--- src/rtl/motor_pkg.sv ---
// Shared encodings for the motor command sequencer: FSM states, MotorDriver
// direction codes and the normalised target record.
package motor_pkg;

    localparam int SPD_W = 2;

    localparam logic [1:0] ST_STOP = 2'd0;
    localparam logic [1:0] ST_RAMP = 2'd1;
    localparam logic [1:0] ST_DEAD = 2'd2;
    localparam logic [1:0] ST_HOLD = 2'd3;

    localparam logic [1:0] DIR_BRAKE = 2'b00;
    localparam logic [1:0] DIR_FWD   = 2'b01;
    localparam logic [1:0] DIR_REV   = 2'b10;

    typedef struct packed {
        logic [1:0]       dir;
        logic [SPD_W-1:0] spd;
    } motor_tgt_t;

    // Any brake code or a zero gear collapses to the single brake target.
    function automatic motor_tgt_t norm_cmd(input logic [1:0]       dir,
                                            input logic [SPD_W-1:0] spd);
        motor_tgt_t t;
        if ((dir == DIR_FWD || dir == DIR_REV) && spd != '0) begin
            t.dir = dir;
            t.spd = spd;
        end else begin
            t.dir = DIR_BRAKE;
            t.spd = '0;
        end
        return t;
    endfunction

endpackage

--- src/rtl/motor_tick_timer.sv ---
// Shared tick counter for ramp steps and brake dead-time. Counts while enabled,
// flags the terminal count (limit-1) and restarts from zero after it.
module motor_tick_timer #(
    parameter int TW = 16
) (
    input  logic          clk,
    input  logic          rst,
    input  logic          i_clr,
    input  logic          i_en,
    input  logic [TW-1:0] i_limit,
    output logic          o_tc
);

    logic [TW-1:0] r_cnt;

    // >= rather than == so a limit change mid-count can never let it wrap.
    assign o_tc = (r_cnt >= i_limit - TW'(1));

    always_ff @(posedge clk) begin
        if (!rst) begin
            r_cnt <= '0;
        end else if (i_clr) begin
            r_cnt <= '0;
        end else if (i_en) begin
            r_cnt <= o_tc ? '0 : r_cnt + TW'(1);
        end
    end

endmodule

--- src/rtl/motor_ramp_ctrl.sv ---
// Command sequencer in front of MotorDriver: ramps speed one gear per
// RAMP_TICKS, brakes for DEAD_TICKS across a reversal, estop overrides all.
module motor_ramp_ctrl
    import motor_pkg::*;
#(
    parameter int RAMP_TICKS = 1000,
    parameter int DEAD_TICKS = 500,
    parameter int TW         = 16
) (
    input  logic             clk,
    input  logic             rst,
    input  logic             estop,
    input  logic             cmd_valid,
    input  logic [1:0]       cmd_dir,
    input  logic [SPD_W-1:0] cmd_speed,
    output logic             cmd_ready,
    output logic [1:0]       choose,
    output logic [SPD_W-1:0] speed,
    output logic             busy,
    output logic             done,
    output logic [1:0]       state
);

    logic [1:0]       r_state;
    logic [1:0]       r_cur_dir;
    logic [SPD_W-1:0] r_cur_spd;
    motor_tgt_t       r_tgt;
    logic             r_done;

    logic             w_accept;
    motor_tgt_t       w_cmd;
    logic [SPD_W-1:0] w_goal;
    logic [SPD_W-1:0] w_spd_step;
    logic             w_tc;
    logic             w_tmr_en;
    logic             w_tmr_clr;
    logic [TW-1:0]    w_limit;

    logic [1:0]       w_state_nxt;
    logic [1:0]       w_cur_dir_nxt;
    logic [SPD_W-1:0] w_cur_spd_nxt;
    motor_tgt_t       w_tgt_nxt;
    logic             w_done_nxt;

    assign cmd_ready = (r_state == ST_STOP || r_state == ST_HOLD) && !estop;
    assign w_accept  = cmd_valid && cmd_ready;
    assign w_cmd     = norm_cmd(cmd_dir, cmd_speed);

    // Opposite-direction targets ramp down to zero before anything else.
    assign w_goal = (r_tgt.dir == r_cur_dir) ? r_tgt.spd : '0;

    always_comb begin
        w_spd_step = r_cur_spd;
        if (w_tc) begin
            if (r_cur_spd < w_goal)
                w_spd_step = r_cur_spd + SPD_W'(1);
            else if (r_cur_spd > w_goal)
                w_spd_step = r_cur_spd - SPD_W'(1);
        end
    end

    always_comb begin
        w_state_nxt   = r_state;
        w_cur_dir_nxt = r_cur_dir;
        w_cur_spd_nxt = r_cur_spd;
        w_tgt_nxt     = r_tgt;
        w_done_nxt    = 1'b0;

        if (estop) begin
            w_state_nxt   = ST_STOP;
            w_cur_dir_nxt = DIR_BRAKE;
            w_cur_spd_nxt = '0;
            w_tgt_nxt     = '{dir: DIR_BRAKE, spd: '0};
        end else begin
            case (r_state)
                ST_STOP: begin
                    if (w_accept) begin
                        w_tgt_nxt = w_cmd;
                        if (w_cmd.dir != DIR_BRAKE) begin
                            w_cur_dir_nxt = w_cmd.dir;
                            w_state_nxt   = ST_RAMP;
                        end
                    end
                end
                ST_HOLD: begin
                    if (w_accept && w_cmd != r_tgt) begin
                        w_tgt_nxt   = w_cmd;
                        w_state_nxt = ST_RAMP;
                    end
                end
                ST_RAMP: begin
                    // Exit checks run every cycle on the post-step speed, which
                    // also covers entering RAMP already at the goal.
                    w_cur_spd_nxt = w_spd_step;
                    if (w_spd_step == w_goal && w_goal != '0) begin
                        w_state_nxt = ST_HOLD;
                        w_done_nxt  = 1'b1;
                    end else if (w_spd_step == '0 && r_tgt.dir == DIR_BRAKE) begin
                        w_state_nxt   = ST_STOP;
                        w_cur_dir_nxt = DIR_BRAKE;
                        w_done_nxt    = 1'b1;
                    end else if (w_spd_step == '0 && r_tgt.dir != r_cur_dir) begin
                        w_state_nxt = ST_DEAD;
                    end
                end
                ST_DEAD: begin
                    if (w_tc) begin
                        w_cur_dir_nxt = r_tgt.dir;
                        w_state_nxt   = ST_RAMP;
                    end
                end
                default: w_state_nxt = ST_STOP;
            endcase
        end
    end

    // Every state change restarts the timer so each phase counts from zero.
    assign w_tmr_en  = (r_state == ST_RAMP) || (r_state == ST_DEAD);
    assign w_tmr_clr = estop || (w_state_nxt != r_state);
    assign w_limit   = (r_state == ST_DEAD) ? TW'(DEAD_TICKS) : TW'(RAMP_TICKS);

    motor_tick_timer #(
        .TW (TW)
    ) u_timer (
        .clk     (clk),
        .rst     (rst),
        .i_clr   (w_tmr_clr),
        .i_en    (w_tmr_en),
        .i_limit (w_limit),
        .o_tc    (w_tc)
    );

    always_ff @(posedge clk) begin
        if (!rst) begin
            r_state   <= ST_STOP;
            r_cur_dir <= DIR_BRAKE;
            r_cur_spd <= '0;
            r_tgt     <= '{dir: DIR_BRAKE, spd: '0};
            r_done    <= 1'b0;
        end else begin
            r_state   <= w_state_nxt;
            r_cur_dir <= w_cur_dir_nxt;
            r_cur_spd <= w_cur_spd_nxt;
            r_tgt     <= w_tgt_nxt;
            r_done    <= w_done_nxt;
        end
    end

    assign choose = (r_cur_spd == '0) ? DIR_BRAKE : r_cur_dir;
    assign speed  = r_cur_spd;
    assign busy   = (r_state == ST_RAMP) || (r_state == ST_DEAD);
    assign done   = r_done;
    assign state  = r_state;

endmodule

--- config.mk ---
export PLATFORM = ihp-sg13g2
export DESIGN_NAME = motor_ramp_ctrl
export DESIGN_NICKNAME = d
export VERILOG_FILES = /design/src/rtl/motor_pkg.sv /design/src/rtl/motor_tick_timer.sv /design/src/rtl/motor_ramp_ctrl.sv
export SDC_FILE = /design/constraint.sdc
export NUM_CORES = 1
export LEC_CHECK = 0
export CAP_MARGIN = 10
export CORE_MARGIN = 30
export CORE_UTILIZATION = 56
export CTS_CLUSTER_SIZE = 4
export DETAILED_ROUTE_END_ITERATION = 7
export DONT_BUFFER_PORTS = 1
export GPL_TIMING_DRIVEN = 0
export PLACE_DENSITY_LB_ADDON = 0.08
export SLEW_MARGIN = 20
export SYNTH_ARGS = -nofsm -noshare
export SYNTH_HDL_FRONTEND = slang
export SYNTH_SLANG_ARGS = --single-unit
--- constraint.sdc ---
create_clock -name clk -period 1.2 [get_ports clk]
set_input_delay 0.12 -clock clk [delete_from_list [all_inputs] [get_ports clk]]
set_output_delay 0.12 -clock clk [all_outputs]
set_load 0.02 [all_outputs]
; ---- Yosys cells after proc, flatten, opt, wreduce, memory -nomap -nowiden
; Cells that the tools add are included.
[word_totals]
in_bits = 8
ramBits = 0
latchBits = 0
out_inout_bits = 9
romBits = 0
ff_bits = 27
elab_cells = 86
mem_count = 0
[classes]
n_shift = 0
n_reduce_logical = 26
addsub = 4
div_mod_pow = 0
order_cmp = 3
n_bitwise = 2
n_mux = 28
mul = 0
n_eq_ne = 16
[ops]
columns = cell, count
row1 = 2-to-1 mux 2 bit, 18
row2 = "adder 16 x 1 -> 16 bit, second input constant", 1
row3 = greater-or-equal comparator 16 bit, 1
row4 = 2-to-1 mux 16 bit, 1
row5 = 2-to-1 mux 4 bit, 3
row6 = "subtractor 10 x 1 -> 11 bit, second input constant", 1
row7 = 2-to-1 mux 10 bit, 1
row8 = logical NOT 2 bit, 4
row9 = case mux 2 bit (4 select lines), 1
row10 = case mux 4 bit (2 select lines), 1
row11 = nonzero test 2 bit, 4
row12 = logical AND 1 bit, 7
row13 = "equality test 2 bit, second input constant", 3
row14 = "inequality test 2 x 1 -> 1 bit, second input constant", 3
row15 = "inequality test 2 bit, second input constant", 3
row16 = case mux 2 bit (3 select lines), 1
row17 = AND reduction 6 bit, 1
row18 = "equality test 2 x 1 -> 1 bit, second input constant", 2
row19 = equality test 2 bit, 2
row20 = logical OR 1 bit, 4
row21 = inequality test 2 bit, 2
row22 = inequality test 4 bit, 1
row23 = OR reduction 2 bit, 2
row24 = AND reduction 3 bit, 1
row25 = 9 further kinds, 11

; ---- Depth between registers and ports, before layout
[depth]
word_depth = 16
ltp_mapped = 9

; ---- Cells and area by module
; A second synthesis with hierarchy kept.
[hier_totals]
hier_cells = 365
hier_area_um2 = 4622.7
[modules_own_cells]
columns = mod, area_each_um2, cells_per_inst, instances
row1 = motor_tick_timer, 2837.5, 220, 1
row2 = motor_ramp_ctrl, 1785.2, 145, 1

; ---- Worst setup path after synthesis
; Ideal clock, no wire load.
[synth_path]
path_kind = register -> register
startpoint = reg r_state[0] (netlist: state[0])
endpoint = reg u_timer.r_cnt[8]
path_slack_ns = -0.187
stages_incl_launch_ff = 9
required_time_ns = 1.060
t_arrival_ns = 1.246
period_less_slack_ns = 1.387
path_buffers = 0
cell_sequence = dfrbpq_1 nor2b_2 nor2_2 inv_4 and4_1 and3_1 nand2_1 xor2_1 nor4_1
[synth_lines]
columns = element, line_no
row1 = "start, declared", motor_ramp_ctrl.sv:24  ; logic [1:0] r_state;
row2 = "start signal, assigned", motor_ramp_ctrl.sv:141  ; r_state <= w_state_nxt;
row3 = equality test 2 x 1 -> 1 bit / equality test 2 bit (equally long branches), n/a
row4 = logical OR 1 bit (*), n/a
row5 = net busy, motor_ramp_ctrl.sv:19  ; output logic busy,
row6 = "end signal, assigned", motor_tick_timer.sv:25  ; r_cnt <= o_tc ? '0 : r_cnt + TW'(1);
row7 = "end, declared", motor_tick_timer.sv:14  ; logic [TW-1:0] r_cnt;
; Mark *: on every way through the listed nets, which the timed path passes. The rest lies on a longest branch.
; A chain may end at the register's enable or synchronous reset.

; ---- Final worst setup path
[layout_path]
startpoint = reg r_state[0] (netlist: state[0])
endpoint = reg u_timer.r_cnt[1]
[layout_via]
elab_chain_cells = 15
[layout_rtl]
columns = element, line_no
row1 = equality test 2 bit, "motor_ramp_ctrl.sv:75, motor_ramp_ctrl.sv:118, motor_ramp_ctrl.sv:120"
row2 = 2-to-1 mux 10 bit, motor_ramp_ctrl.sv:120  ; assign w_limit = (r_state == ST_DEAD) ? TW'(DEAD_TICKS) : TW'(RAMP_TICKS);
row3 = subtractor 10 x 1 -> 11 bit, motor_tick_timer.sv:17  ; assign o_tc = (r_cnt >= i_limit - TW'(1));
row4 = greater-or-equal comparator 16 bit, motor_tick_timer.sv:17
row5 = 2-to-1 mux 2 bit, motor_ramp_ctrl.sv:54  ; if (w_tc) begin
row6 = logical NOT 2 bit, "motor_ramp_ctrl.sv:98, motor_ramp_ctrl.sv:102"
row7 = logical AND 1 bit, motor_ramp_ctrl.sv:102  ; end else if (w_spd_step == '0 && r_tgt.dir != r_cur_dir) begin
row8 = 2-to-1 mux 2 bit, motor_ramp_ctrl.sv:102
row9 = 2-to-1 mux 2 bit, motor_ramp_ctrl.sv:98  ; end else if (w_spd_step == '0 && r_tgt.dir == DIR_BRAKE) begin
row10 = 2-to-1 mux 2 bit, motor_ramp_ctrl.sv:95  ; if (w_spd_step == w_goal && w_goal != '0) begin
row11 = case mux 2 bit (4 select lines), motor_ramp_ctrl.sv:75  ; case (r_state)
row12 = 2-to-1 mux 2 bit, motor_ramp_ctrl.sv:69  ; if (estop) begin
row13 = inequality test 2 bit, motor_ramp_ctrl.sv:119  ; assign w_tmr_clr = estop || (w_state_nxt != r_state);
row14 = logical OR 1 bit, motor_ramp_ctrl.sv:119
row15 = OR reduction 2 bit (no line), n/a
; Several ways; a longest one is shown, not always the timed one.

==> impl_metrics.yaml <==
run_status:
  status: "complete, but fails checks"
  failed_checks: "setup timing"
timing:
  timing.final.setup_violations: 21
  hold_fails_final_rpt: 0
  finalClockSkew_ns: 0.00649
  maxSlewViolCount: 0
  relSlewSlack_pct: 86.8
  max_freq_ghz: 0.711
  final_critical_path_setup_slack_ns: -0.206
  final_min_period_over_clock_period_pct: 117
  rsz0062_at_grt: "true"
  setup-tns-final_ns: -3.19
  fanout_violations: 0
  min_period_ns: 1.41
  worst_pin_slew_ns: 0.332
setup_path:
  crit_type: "flop to flop"
  r2r-end: "u_timer.r_cnt[1]"
  reg2reg_from: "state[0]"
  path_max_fanout: 7
  timing.critical_path.to_type: "flop"
  cp.arrival_ns: 1.46
  timing.critical_path.from_type: "flop"
  reg2reg_setup_slack_ns: -0.21
  required_ns: 1.26
  r2r_cells: 8
cts:
  htreeDepth: 2
  tritoncts_clock_tree: "done"
  clkSlewWorstSetupHoldPaths_ns: 0.05
  insertion_delay_ns: 0.19
  cts-root-to-sink-buffers: 2
  clock-sinks: 21
  cts_buffers: 5
  cts.root.buffer_cell: "sg13g2_buf_4"
yosys:
  synth_top_area_share_pct: 33.4
  synthDistinctLibCells: 33
  post_synth.cell_area_avg_sq_um: 13.7
  flops_latches_synth: 21
  synth_xor_area_share_pct: 5.65
  synthMuxAreaShare_pct: 2.94
  sequential_to_total_area_share_from_yosys_stat_pct: 33.4
  syn-instance-count: 225
  synth-compound-area-share_pct: 16.5
  area_contributors_post_synth: "sg13g2_dfrbpq_1 (33%), sg13g2_a21oi_1 (4.7%), sg13g2_nor2_1 (4.2%)"
  yosysTopAreaCell: "sg13g2_dfrbpq_1"
  synth.yosys.warnings: 1
  netlist_area_sq_mm: 0.00308
  synthSimpleGateAreaFrac_pct: 36.6
  synth_comb_area_leader: "simple AND/OR/NAND/NOR gates"
power:
  worst_ir_drop_vdd_mv: 3.66
  leakage_nw: 94.4
  pwr_density_cell_mw_per_mm2: 330
  finalPower_w: 0.00143
cells_and_area:
  stdcell_count: 327
  layout_commonest_cell: "sg13g2_buf_1"
  finish.instance_area_sq_mm: 0.00432
  mostFrequentLayoutCells: "sg13g2_buf_1 (58), sg13g2_tiehi (21), sg13g2_dfrbpq_2 (17), sg13g2_nor2_1 (13), sg13g2_buf_2 (12)"
  post_route_cells_drive_above_1_share_pct: 26.0
  antenna_cells: 0
  area_growth_syn_to_layout_pct: 40.1
  layout.nets: 334
placed_design:
  placer_congestion: 0.480
  place_inst: 254
  io_buffers: 0
  placement.cell_area_sq_mm: 0.00335
  minimum_setup_slack_after_placement_ns: -0.409
  dp.final_hpwl_mm: 4.83
floorplanning:
  die_y_um: 134
  floorplan.initialDensity_pct: 58.1
  core_region_sq_mm: 0.00531
  core.rowCount: 19
  io_pins: 17
  inserted_tap_cell_count: 0
  die_x_um: 134
  die_area_sq_mm: 0.0180
drt:
  drcViolationCount: 0
  route.final.wire_length_mm: 8.25
  vias_per_cell: 6.31
  metal4_wirelength_um: 790
  detail_route.wirelength.metal2_mm: 4.34
  initialDrtViolationCount: 135
  detail-route-antenna-nets: 0
  vias: 2064
  drtPass1Iterations: 4
  wire_per_inst_um: 25.2
  wl_metal3_mm: 3.08
  route.top_layer_used: "Metal5"
grt:
  global_route.overflow_total: 0
  grt_antenna_before_repair: 0
  grt_start_max_net_pins: 9
  grt_pass1_wl_mm: 11.6
  first_global_vias: 1853
  groute.usage.overall_pct: 5.64
worst_hold_path:
  min_path_type: "primary input to flop"
  worst_hold_startpoint: "cmd_speed[1]"
  hold-path-cell-count: 2
  hold_critical_path_endpoint: "r_tgt[1]"
flow_run:
  drv.max_cap_violation_count: 0
sequential cells by signal, summed over array words and instances (netlist names):
signal and count:
r_cur_dir 2, done 1, r_tgt 4, speed 2
u_timer.r_cnt 10, state 2
power by group:
| part | switching, W | total, W | internal, W |
|---|---|---|---|
| Clock | 0.000174 | 0.000336 | 0.000161 |
| Combinational | 0.0000736 | 0.000135 | 0.0000609 |
| Sequential | 0.00000312 | 0.000955 | 0.000952 |
| Total | 0.000251 | 0.00143 | 0.00117 |
worst max-delay path by stage:
stage | start | endpoint | slack (ns)
2_1_floorplan | state[0] | u_timer.r_cnt[8] | -0.09
3_3_place_gp | u_timer.r_cnt[5] | u_timer.r_cnt[0] | -0.28
3_5_place_dp | r_tgt[2] | u_timer.r_cnt[0] | -0.41
4_1_cts | speed[1] | u_timer.r_cnt[9] | -0.17
5_1_grt | u_timer.r_cnt[3] | u_timer.r_cnt[1] | -0.24
6_report | state[0] | u_timer.r_cnt[1] | -0.21
what timing repair did:
item                                    4_1_cts  5_1_grt
resized for setup                            52       33
endpoints found under the setup margin       22       23
setup buffers                                53       20
hold buffers                                  0        0
pin swaps                                    35       27
through the flow:
stage | hold WS (ns) | utilization, %
after detailed placement | 0.252 | 63.1
final | 0.0498 | 81.4
after floorplan | 0.238 | -
after CTS | 0.0421 | 77.3
after global placement | 0.247 | 61.8
after global routing | 0.0451 | 81.4
layout make-up:
| type | instances | area (sq um) |
|---|---|---|
| plain buffers | 6 | 102 |
| inverters | 9 | 67.1 |
| repair buffers | 78 | 757 |
| clock inverters | 3 | 16.3 |
| multi-input cells | 184 | 2090 |
| flip-flops and latches | 21 | 1060 |
| tie cells | 21 | 152 |
| clock buffers | 5 | 72.6 |
| fillers | 205 | 989 |
Yosys cell counts, drive strengths merged:
master	number
a21o	5
a21oi	17
a221oi	8
a22oi	8
and2	7
and3	3
and4	3
buf	10
dfrbpq	21
inv	9
mux2	5
nand2	13
nand2b	13
nand3	7
nand3b	7
nand4	4
nor2	19
nor2b	12
nor3	15
nor4	11
o21ai	9
or2	5
or3	1
tiehi	1
xnor2	5
xor2	7
routing by layer:
metal   vias up  track usage (%)
Metal1     1005                -
Metal2      926             15.4
Metal3      127             7.80
Metal4        6            0.281
Metal5        -                0
worst max-delay path, cell delays in order, from the launching register on:
cell and delay [ns]:
sg13g2_dfrbpq_2 0.27, sg13g2_nand3b_1 0.12, sg13g2_a21oi_2 0.05, sg13g2_a221oi_1 0.19, sg13g2_buf_2 0.14, sg13g2_or2_1 0.09, sg13g2_nand4_1 0.14, sg13g2_buf_4 0.14
sg13g2_nor4_2 0.14
kinds of logic after synthesis:
| family | after synthesis |
|---|---|
| xor+xnor | 12 |
| buf+inv | 19 |
| mux | 5 |
| other cells | 1 |
| flops | 21 |
| compound gates | 47 |
| simple gates | 120 |
(Power assumes the default switching activity.)
